$ cat src/rtl/hazard_scoreboard_if.sv
// Decode-side bundle for the hazard scoreboard: pipeline control, the
// decode instruction's operand/destination fields, and the resulting
// forwarding selects, stall request and statistics.
interface hazard_scoreboard_if #(
  parameter int REGW = 5,
  parameter int SELW = 2
);
  logic            advance;
  logic            flush;
  logic            id_valid;
  logic [REGW-1:0] id_rs;
  logic [REGW-1:0] id_rt;
  logic            id_rs_used;
  logic            id_rt_used;
  logic            id_wen;
  logic [REGW-1:0] id_wsel;
  logic            id_is_load;
  logic [SELW-1:0] fwd_rs_sel;
  logic [SELW-1:0] fwd_rt_sel;
  logic            stall;
  logic [SELW-1:0] occupancy;
  logic [15:0]     perf_stalls;

  // pipeline control / decode side
  modport master (
    output advance, flush, id_valid, id_rs, id_rt, id_rs_used, id_rt_used,
           id_wen, id_wsel, id_is_load,
    input  fwd_rs_sel, fwd_rt_sel, stall, occupancy, perf_stalls
  );

  // scoreboard side
  modport slave (
    input  advance, flush, id_valid, id_rs, id_rt, id_rs_used, id_rt_used,
           id_wen, id_wsel, id_is_load,
    output fwd_rs_sel, fwd_rt_sel, stall, occupancy, perf_stalls
  );
endinterface

$ cat src/rtl/hazard_scoreboard.sv
// Hazard / forwarding scoreboard. Keeps a shift structure of the
// destination registers of all in-flight instructions (stage 1 = EX) and
// derives, for the instruction in decode, which stage each source should
// forward from and whether a load-use hazard forces a stall.
module hazard_scoreboard #(
  parameter int STAGES     = 3,
  parameter int REGW       = 5,
  parameter int LOAD_STAGE = 2,
  parameter int SELW       = $clog2(STAGES + 1)
) (
  input logic                CLK,
  input logic                RST,
  hazard_scoreboard_if.slave bus
);

  // tracked entries, index 1 is the youngest (EX)
  logic [STAGES:1]           valid_reg;
  logic [STAGES:1]           load_reg;
  logic [STAGES:1][REGW-1:0] wsel_reg;
  logic [STAGES:1]           valid_next;
  logic [STAGES:1]           load_next;
  logic [STAGES:1][REGW-1:0] wsel_next;
  logic [15:0]               perf_reg;

  logic            ins;
  logic            stall;
  logic            rs_haz;
  logic            rt_haz;
  logic [SELW-1:0] rs_k;
  logic [SELW-1:0] rt_k;
  logic [SELW-1:0] occ;

  // Youngest-writer search: scan oldest to youngest so the lowest matching
  // stage is the last one written and therefore wins.
  always_comb begin
    rs_k   = '0;
    rt_k   = '0;
    rs_haz = 1'b0;
    rt_haz = 1'b0;
    for (int k = STAGES; k >= 1; k--) begin
      if (bus.id_rs_used && (bus.id_rs != '0) && valid_reg[k] &&
          (wsel_reg[k] == bus.id_rs)) begin
        rs_k   = SELW'(k);
        rs_haz = load_reg[k] && (k < LOAD_STAGE);
      end
      if (bus.id_rt_used && (bus.id_rt != '0) && valid_reg[k] &&
          (wsel_reg[k] == bus.id_rt)) begin
        rt_k   = SELW'(k);
        rt_haz = load_reg[k] && (k < LOAD_STAGE);
      end
    end
  end

  // A flush squashes the decode instruction, so it can never also stall.
  assign stall = bus.id_valid & (rs_haz | rt_haz) & ~bus.flush;
  assign ins   = bus.id_valid & bus.id_wen & (bus.id_wsel != '0) &
                 ~bus.flush & ~stall;

  // Load data not yet available: read the register file (sel 0) while stalled.
  assign bus.fwd_rs_sel = rs_haz ? '0 : rs_k;
  assign bus.fwd_rt_sel = rt_haz ? '0 : rt_k;
  assign bus.stall      = stall;

  // Next-state of the shift structure: decode feeds stage 1, the rest shift.
  genvar gi;
  for (gi = 1; gi <= STAGES; gi++) begin : g_entry
    if (gi == 1) begin : g_head
      assign valid_next[gi] = ins;
      assign load_next[gi]  = bus.id_is_load;
      assign wsel_next[gi]  = bus.id_wsel;
    end else begin : g_tail
      assign valid_next[gi] = valid_reg[gi-1];
      assign load_next[gi]  = load_reg[gi-1];
      assign wsel_next[gi]  = wsel_reg[gi-1];
    end
  end

  // Population count of valid entries.
  always_comb begin
    occ = '0;
    for (int k = 1; k <= STAGES; k++) begin
      occ = occ + SELW'(valid_reg[k]);
    end
  end

  assign bus.occupancy   = occ;
  assign bus.perf_stalls = perf_reg;

  // Entry register: shifts only when the pipeline advances.
  always_ff @(posedge CLK or posedge RST) begin
    if (RST) begin
      valid_reg <= '0;
      load_reg  <= '0;
      wsel_reg  <= '0;
    end else if (bus.advance) begin
      valid_reg <= valid_next;
      load_reg  <= load_next;
      wsel_reg  <= wsel_next;
    end
  end

  // Saturating count of stall cycles that actually cost an advance.
  always_ff @(posedge CLK or posedge RST) begin
    if (RST) begin
      perf_reg <= '0;
    end else if (bus.advance && stall && (perf_reg != 16'hFFFF)) begin
      perf_reg <= perf_reg + 16'd1;
    end
  end

endmodule

$ cat src/flat_wrapper.sv
// flat-port wrapper written by rule: the top's interface ports become plain ports
module hazard_scoreboard_flat 
#(
  parameter int STAGES     = 3,
  parameter int REGW       = 5,
  parameter int LOAD_STAGE = 2,
  parameter int SELW       = $clog2(STAGES + 1)
)
  (CLK, RST, bus_advance, bus_flush, bus_id_valid, bus_id_rs, bus_id_rt, bus_id_rs_used, bus_id_rt_used, bus_id_wen, bus_id_wsel, bus_id_is_load, bus_fwd_rs_sel, bus_fwd_rt_sel, bus_stall, bus_occupancy, bus_perf_stalls);
  hazard_scoreboard_if #(.REGW(REGW), .SELW(SELW)) bus_i ();
  input logic CLK;
  input logic RST;
  input wire logic [$bits(bus_i.advance)-1:0] bus_advance;
  input wire logic [$bits(bus_i.flush)-1:0] bus_flush;
  input wire logic [$bits(bus_i.id_valid)-1:0] bus_id_valid;
  input wire logic [$bits(bus_i.id_rs)-1:0] bus_id_rs;
  input wire logic [$bits(bus_i.id_rt)-1:0] bus_id_rt;
  input wire logic [$bits(bus_i.id_rs_used)-1:0] bus_id_rs_used;
  input wire logic [$bits(bus_i.id_rt_used)-1:0] bus_id_rt_used;
  input wire logic [$bits(bus_i.id_wen)-1:0] bus_id_wen;
  input wire logic [$bits(bus_i.id_wsel)-1:0] bus_id_wsel;
  input wire logic [$bits(bus_i.id_is_load)-1:0] bus_id_is_load;
  output wire logic [$bits(bus_i.fwd_rs_sel)-1:0] bus_fwd_rs_sel;
  output wire logic [$bits(bus_i.fwd_rt_sel)-1:0] bus_fwd_rt_sel;
  output wire logic [$bits(bus_i.stall)-1:0] bus_stall;
  output wire logic [$bits(bus_i.occupancy)-1:0] bus_occupancy;
  output wire logic [$bits(bus_i.perf_stalls)-1:0] bus_perf_stalls;
  assign bus_i.advance = bus_advance;
  assign bus_i.flush = bus_flush;
  assign bus_i.id_valid = bus_id_valid;
  assign bus_i.id_rs = bus_id_rs;
  assign bus_i.id_rt = bus_id_rt;
  assign bus_i.id_rs_used = bus_id_rs_used;
  assign bus_i.id_rt_used = bus_id_rt_used;
  assign bus_i.id_wen = bus_id_wen;
  assign bus_i.id_wsel = bus_id_wsel;
  assign bus_i.id_is_load = bus_id_is_load;
  assign bus_fwd_rs_sel = bus_i.fwd_rs_sel;
  assign bus_fwd_rt_sel = bus_i.fwd_rt_sel;
  assign bus_stall = bus_i.stall;
  assign bus_occupancy = bus_i.occupancy;
  assign bus_perf_stalls = bus_i.perf_stalls;
  hazard_scoreboard #(.STAGES(STAGES), .REGW(REGW), .LOAD_STAGE(LOAD_STAGE), .SELW(SELW)) u_core (.CLK(CLK), .RST(RST), .bus(bus_i));
endmodule
$ cat config.mk
export PLATFORM = ihp-sg13g2
export DESIGN_NAME = hazard_scoreboard_flat
export DESIGN_NICKNAME = d
export VERILOG_FILES = /design/src/rtl/hazard_scoreboard_if.sv /design/src/rtl/hazard_scoreboard.sv /design/src/flat_wrapper.sv
export SDC_FILE = /design/constraint.sdc
export NUM_CORES = 1
export LEC_CHECK = 0
export ABC_AREA = 0
export BUFFER_PORTS_ARGS = -buffer_cell sg13g2_buf_4
export CAP_MARGIN = 20
export CORE_MARGIN = 22
export CORE_UTILIZATION = 39
export DETAILED_ROUTE_END_ITERATION = 10
export HOLD_SLACK_MARGIN = 0.06
export PLACE_DENSITY = 0.64
export SETUP_SLACK_MARGIN = 0.05
export SYNTH_ARGS = -nofsm -noshare
export SYNTH_HDL_FRONTEND = slang
export SYNTH_SLANG_ARGS = --single-unit
$ cat constraint.sdc
create_clock -name CLK -period 2.38 [get_ports CLK]
set_clock_uncertainty 0.15 [all_clocks]
set_input_delay 0.357 -clock CLK [delete_from_list [all_inputs] [get_ports CLK]]
set_output_delay 0.357 -clock CLK [all_outputs]
set_load 0.02 [all_outputs]
# Word-level counts from Yosys, hierarchy flattened
# Cells that the tools add are included.
dict set report op_classes {
  reduce_logical 19
  eq_ne 7
  bitwise 9
  n_mux 10
  add_sub_neg 3
}
# operator count
set op_table {}
lappend op_table {{equality test 5 bit} 6}
lappend op_table {{adder 16 x 1 -> 16 bit (second input constant)} 1}
lappend op_table {{logical AND 1 bit} 16}
lappend op_table {{two-way mux 2 bit} 8}
lappend op_table {{!= test 16 bit (second input constant)} 1}
lappend op_table {{nonzero test 5 bit} 3}
lappend op_table {{AND 1 bit} 6}
lappend op_table {{adder 1 x 1 -> 2 bit} 1}
lappend op_table {{adder 2 x 1 -> 2 bit} 1}
lappend op_table {{two-way mux 1 bit} 2}
lappend op_table {{NOT 1 bit} 2}
lappend op_table {{bitwise OR 1 bit} 1}
dict set report totals {
  ff_bits 35
  word_cells 54
  out_inout_bits 23
}

# Depth between registers and ports, before layout
# Gate-level depths: netlist of run 1.
dict set report logic_depth {
  word_depth 10
  depth_mapped 7
  mapped_depth_nobuf 5
}

# Worst setup path after synthesis of run 1
# OpenSTA, ideal clock, no wires.
dict set report synth_path {
  path_kind {input to output}
  from {in bus_id_rt[4]}
  to {out bus_stall}
  arrival_time_ps 1348
  setup_slack_ps 525
  stages 7
  path_buffers 2
  path_cell_list {xor2_1 -> nor4_1 -> a22oi_1 -> buf_2 -> buf_2 -> nand2b_1 -> nor3_1}
}
dict set report synth_between {
  elab_chain_len 8
}
# element line_no
set synth_rtl {}
lappend synth_rtl {{start, declared} flat_wrapper.sv:17} ;# input wire logic [$bits(bus_i.id_rt)-1:0] bus_id_rt;
lappend synth_rtl {{nonzero test 5 bit} hazard_scoreboard.sv:46} ;# if (bus.id_rt_used && (bus.id_rt != '0) && valid_reg[k] &&
lappend synth_rtl {{logical AND 1 bit (2 in series)} hazard_scoreboard.sv:46}
lappend synth_rtl {{logical AND 1 bit (*)} hazard_scoreboard.sv:46}
lappend synth_rtl {{two-way mux 1 bit (*)} hazard_scoreboard.sv:46}
lappend synth_rtl {{bitwise OR 1 bit (*)} hazard_scoreboard.sv:55} ;# assign stall = bus.id_valid & (rs_haz | rt_haz) & ~bus.flush;
lappend synth_rtl {{AND 1 bit (*) (2 in series)} hazard_scoreboard.sv:55}
lappend synth_rtl {{end, declared} flat_wrapper.sv:25} ;# output wire logic [$bits(bus_i.stall)-1:0] bus_stall;
# Mark *: on every way between the ends. The rest lies on a longest branch, timed or not.

# Worst setup path after layout of run 1
dict set report layout_path {
  from {reg u_core.wsel_reg, in the netlist u_core.wsel_next[7]}
  to {out bus_stall}
}
dict set report layout_between {
  elab_chain_len 6
}
# element line_no
set layout_rtl {}
lappend layout_rtl {{start, declared} hazard_scoreboard.sv:19} ;# logic [STAGES:1][REGW-1:0] wsel_reg;
lappend layout_rtl {{start signal, assigned} hazard_scoreboard.sv:98} ;# wsel_reg <= wsel_next;
lappend layout_rtl {{equality test 5 bit, on equally long branches} {hazard_scoreboard.sv:42, hazard_scoreboard.sv:47}}
lappend layout_rtl {{logical AND 1 bit, on equally long branches} {hazard_scoreboard.sv:41, hazard_scoreboard.sv:46}}
lappend layout_rtl {{two-way mux 1 bit, on equally long branches} {hazard_scoreboard.sv:41, hazard_scoreboard.sv:46}}
lappend layout_rtl {{bitwise OR 1 bit (*)} hazard_scoreboard.sv:55}
lappend layout_rtl {{AND 1 bit (*) (2 in series)} hazard_scoreboard.sv:55}
# Marked as above.

==> summary by stage, run 1 <==
Clocking
Post-CTS repair changed the size of 0 cells. No sink is reached through more buffers than the 2 on the longest clock path. The clock transition at the register clock pins on the worst setup and hold paths after CTS is approximately 0.040 ns. The CTS tree is built. For this design, the CTS-stage hold fixing added 0 buffers. The number of sinks handled by clock tree synthesis is 35. Clock tree synthesis selected as its root buffer the cell sg13g2_buf_4. Once the clock tree was built, the setup fixing pass inserted 0 buffers. The H-tree was split into 3 levels. In this run, CTS created clock tree buffers numbering 9. The clock reaches the later pin of the worst-skew pair after around 0.22 ns.

Die
In this run the vertical extent of the chip is approximately 140 um. The design received a total of 0 well taps at floorplan. In this run the core area contains 25 standard-cell rows. The die width is approximately 140 um. Once the floorplan was initialized, standard cells occupied 40.35% of the core.

The floorplan step defined a core boundary enclosing ~9000 um^2. The number of top-level pins is 47. The area of the die is between 20000 and 25000 um^2.

Placed design
The half-perimeter wire length after placement is 5942 um. The routability-driven placement congestion ratio is 0.5019. The count of buffers inserted at the top-level ports is 46.

The placement-stage cell area is ~4400 um^2.

Critical path
In this run the critical register-to-register path is launched from u_core.bus.perf_stalls[1]$_DFFE_PP0P_. The combined buffer and inverter count along the critical path is 1. For this design, the slowest cell found on the critical path is sg13g2_nor4_1. At the worst endpoint, the required time is ~1.9 ns. The most critical setup path has its startpoint at u_core.wsel_next[7]$_DFFE_PP0P_.

The signal on the critical path passes through xor2_1 -> nor4_1 -> a22oi_1 -> nand2b_1 -> nor3_1 -> buf_4. On the worst path, the slowest cell contributes a delay of 0.27 ns. The kind of cell with the highest combined delay along the critical path is simple AND/OR/NAND/NOR gates. The data arrival time of the critical path is 1.43 ns. The type of the worst setup path is reg2out. The element type at the critical path start is a flop. Along the worst path, the maximum fanout reaches 4. The kind of end point of the critical path is a primary output.

Synth
Dividing the synthesized area by the synthesized cell count gives between 15 and 20 um^2. After synthesis, the netlist uses 26 different library cells. Sequential elements use a little under half of the synthesized area. The register bit count reported by yosys is 35. The number of instances in the synthesized netlist is between 200 and 250. The number of nets in the synthesized netlist is 231. For this run, the number of Yosys warnings is 1. The total standard cell area after synthesis is 3716 um^2.

Run status
The run finished with clean final reports.

Route
After detailed routing, the number of vias per cell comes to between 6 and 7. The routed design has 7397 um of wire. The mean routed wirelength per cell is ~27 um. Once detail routing completed, the nets flagged for antenna violations numbered 0. The detailed-routing iteration count for the pre-antenna-repair pass is 4.

The number of violations reported at the end of detailed-routing iteration 0 is 88. The via count is ~1600. The number of DRC violations after detailed routing is 0.

Timing
The worst slew slack as a fraction of its limit is 86.30%. The number of max-fanout violations in the final report is 0. For the pin with the worst max-slew slack, the measured transition is around 0.34 ns. For this run, the top clock speed supported by timing is a little over 500 MHz. The routed design could run at a clock period as short as around 1.9 ns. The total count of max-transition violations in the final report is 0.

Setup violations remaining at the end of the flow were counted as 0. Hold is met by 0.1424 ns. Summed over all failing endpoints, the final setup total negative slack is 0 ns.

Setup repair after global routing left no endpoint under its margin. Dividing the final minimum period by the clock period gives 81.49%. The number of hold violations in the final report is 0.

Final layout
From synthesis to final layout, the design area changed by 23.10%. In the final design database the tool counted around 300 nets. 0 antenna diodes ended up in the layout.

The library cell used most frequently in the layout, excluding fill and tap cells, is sg13g2_buf_4. The flip-flop count of the largest register, all copies and words added is 16. The fraction of final layout cells sized beyond drive strength 1 is approximately a fifth. Summing all non-filler instances in the final layout gives an area of 4574 um^2. In the layout the commonest cells are sg13g2_buf_4 (55), sg13g2_xor2_1 (35), sg13g2_dfrbpq_1 (35).

GRT
The initial antenna violation count is 0. For this run the aggregate overflow at the end of global routing stands at 0. Across every metal layer, demand over resource in global routing totals between 5 and 6%. The first global-routing pass estimated 11730 um of wire.

Entering global routing, the biggest net connects 9 pins. The number of global-route vias before repair is around 1800.

Pwr
The worst ir drop on vdd is roughly 0.0018 V. The final total power is 1.307 mW. The standby leakage power is around 310 nW. In this run the power density over the cells is 285.7 nW/um^2.

Hold path
The tightest min-delay check is of the reg2reg type. The launch point of the worst hold path is u_core.bus.perf_stalls[6]$_DFFE_PP0P_.

Job
The number of violations of the max-capacitance limit is 0.
[power by group]
group	switching, mW	internal (mW)
combinational	0.0603	0.0879
sequential	0.0394	0.834
clock	0.140	0.145
total	0.240	1.07
[cell usage after synthesis]
cell	number	area share (%)
sg13g2_a221oi_1	2	0.78
sg13g2_and3_1	1	0.34
sg13g2_a21oi_1	3	0.73
sg13g2_xor2_1	35	14
sg13g2_nand4_1	7	2.1
sg13g2_buf_1	3	0.59
sg13g2_xnor2_1	8	3.1
sg13g2_nor3_1	8	2.0
sg13g2_nor4_1	15	4.4
sg13g2_and4_1	4	1.6
sg13g2_inv_1	11	1.6
sg13g2_dfrbpq_1	35	46
sg13g2_or2_2	1	0.29
sg13g2_nor2_1	10	2.0
sg13g2_nor2b_1	2	0.49
sg13g2_or2_1	3	0.73
sg13g2_a22oi_1	2	0.58
sg13g2_and2_1	1	0.24
sg13g2_nand2_1	14	2.7
sg13g2_o21ai_1	4	0.98
sg13g2_nand3_1	9	2.2
sg13g2_mux2_1	20	9.8
sg13g2_nand3b_1	2	0.68
sg13g2_buf_2	2	0.49
sg13g2_nand2b_1	3	0.73
sg13g2_nor4_2	2	1.2
[through the flow]
stage | worst slack, ns | cells | util [%]
5_1_grt | 0.2976 | 272 | 49.67
4_1_cts | 0.4078 | 272 | 49.67
3_3_place_gp | 0.5282 | 258 | 47.96
2_1_floorplan | 0.5246 | 207 | -
3_5_place_dp | 0.4732 | 258 | 47.96
6_report | 0.4405 | 272 | 49.67
[area by class of cell]
cell class	count	area, um^2
Inverter	11	59.88
Timing Repair Buffer	56	740.3
Clock buffer	9	130.6
Clock inverter	5	27.22
Sequential cell	35	1715
Multi-Input combinational cell	156	1901
Fill cell	552	4634
[worst register-to-register path, delay by kind of cell (launching register included)]
kind	cells	stage delay [ns]
XOR/XNOR	1	0.15
flip-flops	1	0.23
AND/OR/NAND/NOR	4	1.01
[cells by family after synthesis]
group / count (synthesis) / share of synthesized area (%)
flip-flops: 35 / 46.14
XOR/XNOR: 43 / 16.80
AND/OR/NAND/NOR: 82 / 21.53
AO/OA/AOI/OAI: 11 / 3.074
buffers and inverters: 16 / 2.686
multiplexers: 20 / 9.766
[layer usage]
metal	track usage [%]	up-vias	routed length, um
Metal5	0	-	0
Metal3	8.610	10	3391
Metal1	-	880	-
Metal2	13.59	752	3978
Metal4	0	0	27
[final timing paths]
check / end / slack (ns) / cells past startpoint
hold reg to reg: u_core.bus.perf_stalls[6]$_DFFE_PP0P_ / 0.14 / 1
min in group asynchronous: u_core.valid_reg[1]$_DFFE_PP0P_ / 0.22 / 2
max in group asynchronous: u_core.bus.perf_stalls[6]$_DFFE_PP0P_ / 1.32 / 4
setup reg to reg: u_core.bus.perf_stalls[12]$_DFFE_PP0P_ / 0.72 / 5
setup / recovery: bus_stall / 0.44 / 6
hold / removal: u_core.bus.perf_stalls[6]$_DFFE_PP0P_ / 0.14 / 1
Power figures use the tool's default switching activity.
==> run 2, diff against run 1 <==
--- a/config.mk
+++ b/config.mk
@@ -5,14 +5,14 @@
 export SDC_FILE = /design/constraint.sdc
 export NUM_CORES = 1
 export LEC_CHECK = 0
-export ABC_AREA = 0
+export ABC_AREA = 1
 export BUFFER_PORTS_ARGS = -buffer_cell sg13g2_buf_4
 export CAP_MARGIN = 20
 export CORE_MARGIN = 22
 export CORE_UTILIZATION = 39
 export DETAILED_ROUTE_END_ITERATION = 10
 export HOLD_SLACK_MARGIN = 0.06
-export PLACE_DENSITY = 0.64
+export PLACE_DENSITY = 0.66
 export SETUP_SLACK_MARGIN = 0.05
 export SYNTH_ARGS = -nofsm -noshare
 export SYNTH_HDL_FRONTEND = slang
==> constraint.sdc (replaced) <==
create_clock -name CLK -period 1.6 [get_ports CLK]
set_clock_uncertainty 0.15 [all_clocks]
set_input_delay 0.24 -clock CLK [delete_from_list [all_inputs] [get_ports CLK]]
set_output_delay 0.24 -clock CLK [all_outputs]
set_load 0.02 [all_outputs]
==> summary by stage, run 2 <==
Run status
The flow ran to the end, and the final reports show no timing, DRC or antenna violations.

GRT
The maximum number of pins on one net before global-route repair is 9 (unchanged). The remaining global-route overflow is 0 (unchanged). The global-route wire length before repair is 13570 um (+16%).

The initial antenna violation count came to 0 (unchanged). The number of global-route vias before repair is 2212 (+21%). The combined global-route utilization of all metal layers is 6.057% (+0.66 points).

Die
The area of the die was 20480 um^2 (+2.2%). The standard-cell row count is 26 (+4.0%). The floorplan die height is 143.1 um (+1.1%). The tap cell count came to 0 (unchanged). The placeable core area was 9718 um^2 (+5.5%). The number of top-level pins is 47 (unchanged). The die width is 143.1 um (+1.1%). The effective utilization at floorplan is 39.43% (-0.92 points).

Synth
The total standard cell area after synthesis is 3832 um^2 (+3.1%). The combinational family with the most area after synthesis is simple AND/OR/NAND/NOR gates. The proportion of synthesized chip area in sequential cells is 44.74% (-1.4 points). The average cell area after synthesis is 15.27 um^2 (-15%). The share of cell area taken by muxes after synthesis is 3.788% (-6.0 points).

In the post-synthesis netlist, the biggest area contributors are sg13g2_dfrbpq_1 (45%), sg13g2_xor2_1 (9.5%), sg13g2_nand2_1 (7.2%), sg13g2_nand3_1 (4.5%), sg13g2_xnor2_1 (4.2%). The register bit count reported by yosys is 35 (unchanged). The area fraction in and, or, nand and nor cells after synthesis is 26.85% (+5.3 points). The library cell with the largest summed area after synthesis is sg13g2_dfrbpq_1. The count of warnings emitted by yosys is 1 (unchanged). The number of instances in the synthesized netlist is 251 (+21%). The area share of the largest cell type after synthesis is 44.74% (-1.4 points). The share of the synthesized netlist area taken by xor and xnor gates was 13.64% (-3.2 points). The share of the synthesized area in compound gates (AO/OA/AOI/OAI) is 5.965% (+2.9 points).

The number of unique standard cell types used by synthesis came to 21 (-19%). After synthesis, the most frequently instantiated cells are sg13g2_nand2_1 (38), sg13g2_dfrbpq_1 (35), sg13g2_xor2_1 (25), sg13g2_inv_1 (24), sg13g2_nor2_1 (20). The most frequently used flop master after synthesis is sg13g2_dfrbpq_1.

The synthesized net count is 275 (+19%). Among all cell types in the netlist, the one instantiated most often is sg13g2_nand2_1.

Final layout
The fraction of final layout cells sized beyond drive strength 1 came to 32.57% (+11 points). Relative to the synthesized area, the layout overhead comes to 46.12%. The net total in the final layout is 412 (+41%).

The number of inserted diodes is 0 (unchanged). The flip-flop count of the largest register, all copies and words added came to 16 (unchanged). The count of filler cells inserted in the layout is 556 (+0.72%). The final non-filler cell total came to 393 (+44%).

The most common library cell in the layout ignoring fill and taps is sg13g2_buf_1. The top cell types in the final layout, fill and taps aside, are sg13g2_buf_1 (64), sg13g2_buf_4 (55), sg13g2_nand2_1 (33).

Pwr
The worst ir drop on vdd is 0.005273 V (+190%). The standby leakage power was 293.4 nW (-5.8%). The power density over the cells is 356.2 nW/um^2 (+25%).

Placed design
The half-perimeter wire length after placement is 6464 um (+8.8%). The setup slack after placement is -0.08570 ns (-0.5589 ns). The placed instance count is 346 (+34%).

The count of buffers inserted at the top-level ports was 46 (unchanged). The routability-driven placement congestion ratio was 0.5059 (+0.80%).

Route
The Metal3 wirelength from detailed routing came to 3667 um (+8.1%). The detailed-routing iteration count for the pre-antenna-repair pass came to 4 (unchanged). The number of violations reported at the end of detailed-routing iteration 0 came to 78 (-11%). The antenna violation net count after detailed routing is 0 (unchanged). The number of DRC violations after detailed routing is 0 (unchanged). The via count was 2084 (+27%). The via density per instance is 5.303 (-12%). The routed wire length on Metal4 is 83 um (+210%).

The routed length on Metal2 was 4844 um (+22%). In this run the top signal layer used is Metal4. The mean routed wirelength per cell came to 21.87 um (-20%). The total wire length was 8595 um (+16%).

Timing
The worst slew slack as a fraction of its limit is 90.43% (+4.1 points). The routed design could run at a clock period as short as about 1.6 ns. The fmax is 631.3 MHz.

The post-route worst setup slack came to 0.01584 ns (-0.4247 ns). The actual slew at the worst max-slew pin is 0.2400 ns (-0.1034 ns). The number of hold violations in the final report is 0 (unchanged). Dividing the final minimum period by the clock period gives between 90% and 100%. The total count of max-transition violations in the final report came to 0 (unchanged).

The number of max-fanout violations in the final report is 0 (unchanged). The total setup violations reported at the end of the flow was 0 (unchanged). Setup repair after global routing could not meet its margin everywhere.

Critical path
The data arrival time of the critical path is 1.55 ns (+0.12 ns). The maximum net fanout on the critical path is 7 (+3). The required time of the critical path is 1.57 ns (-0.30 ns). The type of the worst setup path is reg2reg. STA classifies the critical path endpoint as a flop.

STA classifies the critical path startpoint as a flop.

Clocking
The H-tree level count is 3 (unchanged). The number of buffers inserted during clock tree synthesis is 9 (unchanged). The clock latency on the worst-skew pair is 0.23 ns (about the same). In this run the clock root is driven by a sg13g2_buf_4.

The maximum number of buffers from clock root to sink is 2 (unchanged). The number of sinks handled by clock tree synthesis was 35 (unchanged). The clock transition at the register clock pins on the worst setup and hold paths after CTS was 0.04 ns (about the same). The CTS tree is built.

Hold path
The type of the worst min-delay path is in2reg.

Job
The number of violations of the max-capacitance limit came to 0 (unchanged).
[run 2: cell count changes after synthesis, moves of 6 or more]
| cell | before | now |
|---|---|---|
| sg13g2_nand2_1 | 14 | 38 |
| sg13g2_inv_1 | 11 | 24 |
| sg13g2_mux2_1 | 20 | 8 |
| sg13g2_nand2_2 | 0 | 12 |
| sg13g2_o21ai_1 | 4 | 15 |
| sg13g2_nand3_1 | 9 | 19 |
| sg13g2_nor2_1 | 10 | 20 |
| sg13g2_xor2_1 | 35 | 25 |
| sg13g2_nor4_1 | 15 | 7 |
| sg13g2_a21oi_1 | 3 | 9 |
| sg13g2_nor2b_1 | 2 | 8 |
| sg13g2_nor3_1 | 8 | 2 |
[run 2: layout make-up]
class	instances	area, um^2	area share, %
clock buffers	11	145.2	2.592
repair buffers	132	1495	26.70
multi-input cells	186	2047	36.55
inverters	24	145.2	2.592
clock inverters	5	27.22	0.4861
flip-flops and latches	35	1740	31.08
[run 2: worst max-delay path: stages, from the launching register on]
cell             delay [ns]
sg13g2_dfrbpq_2        0.19
sg13g2_nand2_2         0.06
sg13g2_nor3_2          0.09
sg13g2_nand4_1         0.11
sg13g2_buf_2           0.11
sg13g2_nor3_2          0.08
sg13g2_nand3_1         0.12
sg13g2_nor3_2          0.11
sg13g2_nand3_1         0.15
sg13g2_buf_4           0.13
sg13g2_buf_8           0.08
sg13g2_nand3_1         0.04
sg13g2_nand2_1         0.05
[run 2: path summary, 6_finish.rpt]
check                                                       startpoint                                      to  slack [ns]  depth (start not counted)
worst max-delay path             u_core.bus.perf_stalls[0]$_DFFE_PP0P_   u_core.bus.perf_stalls[3]$_DFFE_PP0P_        0.02                         12
worst min-delay path                                         bus_flush         u_core.valid_reg[1]$_DFFE_PP0P_        0.10                          4
worst max register to register   u_core.bus.perf_stalls[0]$_DFFE_PP0P_   u_core.bus.perf_stalls[3]$_DFFE_PP0P_        0.02                         12
worst min register to register  u_core.bus.perf_stalls[15]$_DFFE_PP0P_  u_core.bus.perf_stalls[15]$_DFFE_PP0P_        0.17                          2
max in group asynchronous                                          RST         u_core.wsel_reg[12]$_DFFE_PP0P_        0.75                          4
min in group asynchronous                                          RST   u_core.bus.perf_stalls[1]$_DFFE_PP0P_        0.22                          2
[run 2: stage by stage]
stage	TNS (ns)	total power [mW]	area [um^2]	utilization (%)	hold slack, ns
global route	-2.026	2.072	5599	57.62	0.08922
detailed placement	-1.087	1.505	4935	50.78	0.1609
floorplan	-2.939	1.404	3847	-	0.1342
CTS	-0.4772	1.994	5470	56.29	0.06433
global placement	-0.7044	1.502	4935	50.78	0.1558
finish	0	1.995	5599	57.62	0.1026
[run 2: cell families after synthesis]
| logic type | count (synthesis) |
|---|---|
| mux | 8 |
| compound gates | 25 |
| xor+xnor | 36 |
| flops | 35 |
| buf+inv | 30 |
| simple gates | 117 |
[run 2: repair_timing]
action,4_1_cts,5_1_grt
cloned,0,0
hold buffers,7,1
endpoints found under the hold margin,7,1
setup buffers,17,7
pin swaps,31,19
resized for setup,26,17
setup endpoints to repair,21,21
[run 2: where the power goes]
group	total (mW)	internal, mW	switching [mW]
Sequential	1.29	1.25	0.0401
Combinational	0.261	0.142	0.118
Clock	0.448	0.229	0.219
Total	1.99	1.62	0.377
[run 2: layer usage]
metal | track usage [%] | up-vias
Metal1 | - | 1128
Metal2 | 15.73 | 933
Metal3 | 9.317 | 23
Metal4 | 0 | 0
Metal5 | 0 | -
==> run 3, diff against run 2 <==
--- a/config.mk
+++ b/config.mk
@@ -9,11 +9,10 @@
 export BUFFER_PORTS_ARGS = -buffer_cell sg13g2_buf_4
 export CAP_MARGIN = 20
 export CORE_MARGIN = 22
-export CORE_UTILIZATION = 39
+export CORE_UTILIZATION = 50
 export DETAILED_ROUTE_END_ITERATION = 10
 export HOLD_SLACK_MARGIN = 0.06
-export PLACE_DENSITY = 0.66
-export SETUP_SLACK_MARGIN = 0.05
+export PLACE_DENSITY = 0.81
 export SYNTH_ARGS = -nofsm -noshare
 export SYNTH_HDL_FRONTEND = slang
 export SYNTH_SLANG_ARGS = --single-unit
==> summary by stage, run 3 (synthesis results as in run 2) <==
Timing
The worst hold margin is 0.08027 ns (-0.02237 ns). The number of max-fanout violations in the final report is 0 (unchanged). Setup repair after global routing could not meet its margin everywhere. The share of the cycle needed by the critical path after routing is 103.3% (+4.3 points). The final critical delay including setup and external delays is 1.653 ns (+0.06897 ns).

The number of hold violations in the final report is 0 (unchanged). The total count of max-transition violations in the final report was 0 (unchanged). The worst slew slack as a fraction of its limit was 89.58% (-0.85 points).

The total setup violations reported at the end of the flow is 7 (+7). The fmax came to 604.9 MHz (-4.2%). The post-route worst setup slack is -0.05312 ns (-0.06897 ns).

The actual slew at the worst max-slew pin came to 0.2613 ns (+0.02127 ns). The setup TNS is -0.2006 ns (-0.2006 ns).

Critical path
The element type at the critical path start is a flop. Among all stages on the critical path, the largest delay is contributed by sg13g2_dfrbpq_2. The critical path's top delay family is simple AND/OR/NAND/NOR gates.

The critical path is of the reg2reg type. The data arrival time of the critical path was 1.60 ns (+0.05 ns). The highest cell delay on the worst timing path is 0.19 ns (about the same).

The required time of the critical path is 1.54 ns (-0.03 ns). The combined buffer and inverter count along the critical path came to 3 (unchanged). The worst setup path is captured at a flop. Walking the worst path, the cells encountered are inv_1 -> nor3_2 -> nand4_1 -> nor3_2 -> nand3_1 -> buf_1 -> buf_2 -> nor2_2 -> nand2_2 -> nor2_2 -> nand2_2 -> o21ai_1. The maximum net fanout on the critical path is 3 (-4).

Clocking
TritonCTS built the clock tree. The root buffer cell chosen for the clock tree is sg13g2_buf_4. The H-tree level count is 3 (unchanged). The maximum number of buffers from clock root to sink is 2 (unchanged). The clock transition at the register clock pins on the worst setup and hold paths after CTS came to 0.05 ns (about the same).

The clock latency on the worst-skew pair is 0.23 ns (about the same). The number of sinks handled by clock tree synthesis is 35 (unchanged). The number of buffers inserted during clock tree synthesis is 9 (unchanged).

Die
The placeable core area came to 7265 um^2 (-25%). The standard-cell row count is 22 (-15%). The number of top-level pins is 47 (unchanged). The floorplan die height is 131.5 um (-8.1%). The tap cell count was 0 (unchanged).

The effective utilization at floorplan is 52.75% (+13 points). The die width is 131.5 um (-8.1%). The area of the die is 17300 um^2 (-16%).

Pwr
The internal power contribution came to 1.611 mW (-0.34%). The standby leakage power is 153.8 nW (-48%). The proportion of total power due to net switching is 18.67% (-0.25 points). The register share of total power came to 64.8% (+0.4 points).

The power density over the cells was 357.5 nW/um^2 (+0.35%). The final total power is 1.981 mW (-0.66%). The worst ir drop on vdd was 0.006802 V (+29%). The switching power total came to 369.9 uW (-2.0%). The combinational share of power is 12.9% (-0.2 points). The clock share of power was 22.4% (about the same).

Final layout
The layout overhead on the synthesized area is 44.65%. The net total in the final layout is 409 (-0.73%). The area taken by flip-flops and latches is 1740 um^2 (unchanged). The most common library cell in the layout ignoring fill and taps is sg13g2_buf_1. The combined area of the multi-input logic cells is 2063 um^2 (+0.80%).

The cell area after layout was 5543 um^2 (-1.0%). The number of inserted diodes is 0 (unchanged). The core occupancy in the finished layout is 76.30% (+19 points).

In the layout the commonest cells are sg13g2_buf_1 (68), sg13g2_buf_4 (56), sg13g2_nand2_1 (32). The count of filler cells inserted in the layout is 303 (-46%). The final non-filler cell total was 390 (-0.76%). The flip-flop count of the largest register, all copies and words added is 16 (unchanged). The fraction of final layout cells sized beyond drive strength 1 was 32.05% (-0.52 points).

Route
The mean routed wirelength per cell is 22.30 um (+2.0%). The antenna violation net count after detailed routing is 0 (unchanged). The number of violations reported at the end of detailed-routing iteration 0 is 95 (+22%). The number of DRC violations after detailed routing is 0 (unchanged). The detailed-routing iteration count for the pre-antenna-repair pass is 5 (+1). The via density per instance is 5.487 (+3.5%). The routed wire length on Metal4 is 396 um (+380%).

The Metal3 wirelength from detailed routing is 3581 um (-2.3%). The via count is 2140 (+2.7%). The routed length on Metal2 is 4717 um (-2.6%). The total wire length is 8696 um (+1.2%).

Job
The number of violations of the max-capacitance limit is 0 (unchanged).

GRT
The number of global-route vias before repair is 2101 (-5.0%). The remaining global-route overflow came to 0 (unchanged). The global routing Metal2 resource utilization is 18.44% (+2.7 points). The initial antenna violation count was 0 (unchanged). The maximum number of pins on one net before global-route repair is 9 (unchanged). The Metal4 layer usage reported by global route is 0.1074% (+0.11 points). The Metal3 track demand over resource in global routing is 10.18% (+0.86 points).

The layer carrying the most global-route usage is Metal2. The combined global-route utilization of all metal layers is 6.924% (+0.87 points). The global-route wire length before repair is 13420 um (-1.1%).

Placed design
The setup slack after placement is -0.08597 ns (-0.0002676 ns). The routability-driven placement congestion ratio is 0.5292 (+4.6%). The half-perimeter wire length after placement is 6288 um (-2.7%). The placed instance count was 347 (+0.29%). The count of buffers inserted at the top-level ports is 46 (unchanged).

The placement-stage cell area is 4904 um^2 (-0.63%).

Hold path
The type of the worst min-delay path is in2reg.

Run status
The flow ran to the end, but the final reports show violations. The checks that failed: setup timing.
==> run 3: changes by cell type in the layout (fill, tap and decap cells not counted), sizes merged <==
cell | before | now
dlygate4sd3 | 8 | 7
buf | 135 | 133
==> run 3: worst paths after layout <==
kind	from	end	slack (ns)	cells after the start
min in group asynchronous	RST	u_core.bus.perf_stalls[1]$_DFFE_PP0P_	0.26	3
hold / removal	bus_advance	u_core.wsel_next[12]$_DFFE_PP0P_	0.08	3
setup reg to reg	u_core.bus.perf_stalls[3]$_DFFE_PP0P_	u_core.bus.perf_stalls[15]$_DFFE_PP0P_	-0.05	12
setup / recovery	u_core.bus.perf_stalls[3]$_DFFE_PP0P_	u_core.bus.perf_stalls[15]$_DFFE_PP0P_	-0.05	12
max in group asynchronous	RST	u_core.valid_reg[2]$_DFFE_PP0P_	0.75	4
hold reg to reg	u_core.bus.perf_stalls[13]$_DFFE_PP0P_	u_core.bus.perf_stalls[13]$_DFFE_PP0P_	0.18	2
==> run 3: area by class of cell <==
| type | instances | share of cell area (%) |
|---|---|---|
| Clock inverter | 5 | 0.4910 |
| Multi-Input combinational cell | 186 | 37.22 |
| Timing Repair Buffer | 129 | 25.79 |
| Sequential cell | 35 | 31.39 |
| Inverter | 24 | 2.488 |
| Clock buffer | 11 | 2.619 |
==> run 3: power by group through the flow <==
stage	Combinational (mW)	Clock, mW	Sequential [mW]
after global routing	0.277	0.490	1.29
after floorplan	0.124	0	1.28
final	0.255	0.443	1.28
after global placement	0.210	0	1.29
after CTS	0.237	0.451	1.28
after detailed placement	0.215	0	1.29
==> run 3: timing repair <==
action | in CTS | in global routing
endpoints found under the hold margin | 7 | 0
setup endpoints to repair | 13 | 21
gates resized for setup | 13 | 32
setup buffers | 14 | 10
pin swaps | 7 | 29
hold buffers | 7 | 0
==> run 3: worst reg2reg max path: stages, from the launching register on <==
cell	delay (ns)
sg13g2_dfrbpq_2	0.19
sg13g2_inv_1	0.05
sg13g2_nor3_2	0.11
sg13g2_nand4_1	0.16
sg13g2_nor3_2	0.11
sg13g2_nand3_1	0.13
sg13g2_buf_1	0.10
sg13g2_buf_2	0.08
sg13g2_nor2_2	0.08
sg13g2_nand2_2	0.08
sg13g2_nor2_2	0.11
sg13g2_nand2_2	0.07
sg13g2_o21ai_1	0.09
==> run 3: metal layers <==
layer | part of all wire, % | up-vias
Metal1 | - | 1119
Metal4 | 4.6 | 0
Metal3 | 41 | 71
Metal5 | 0 | -
Metal2 | 54 | 950
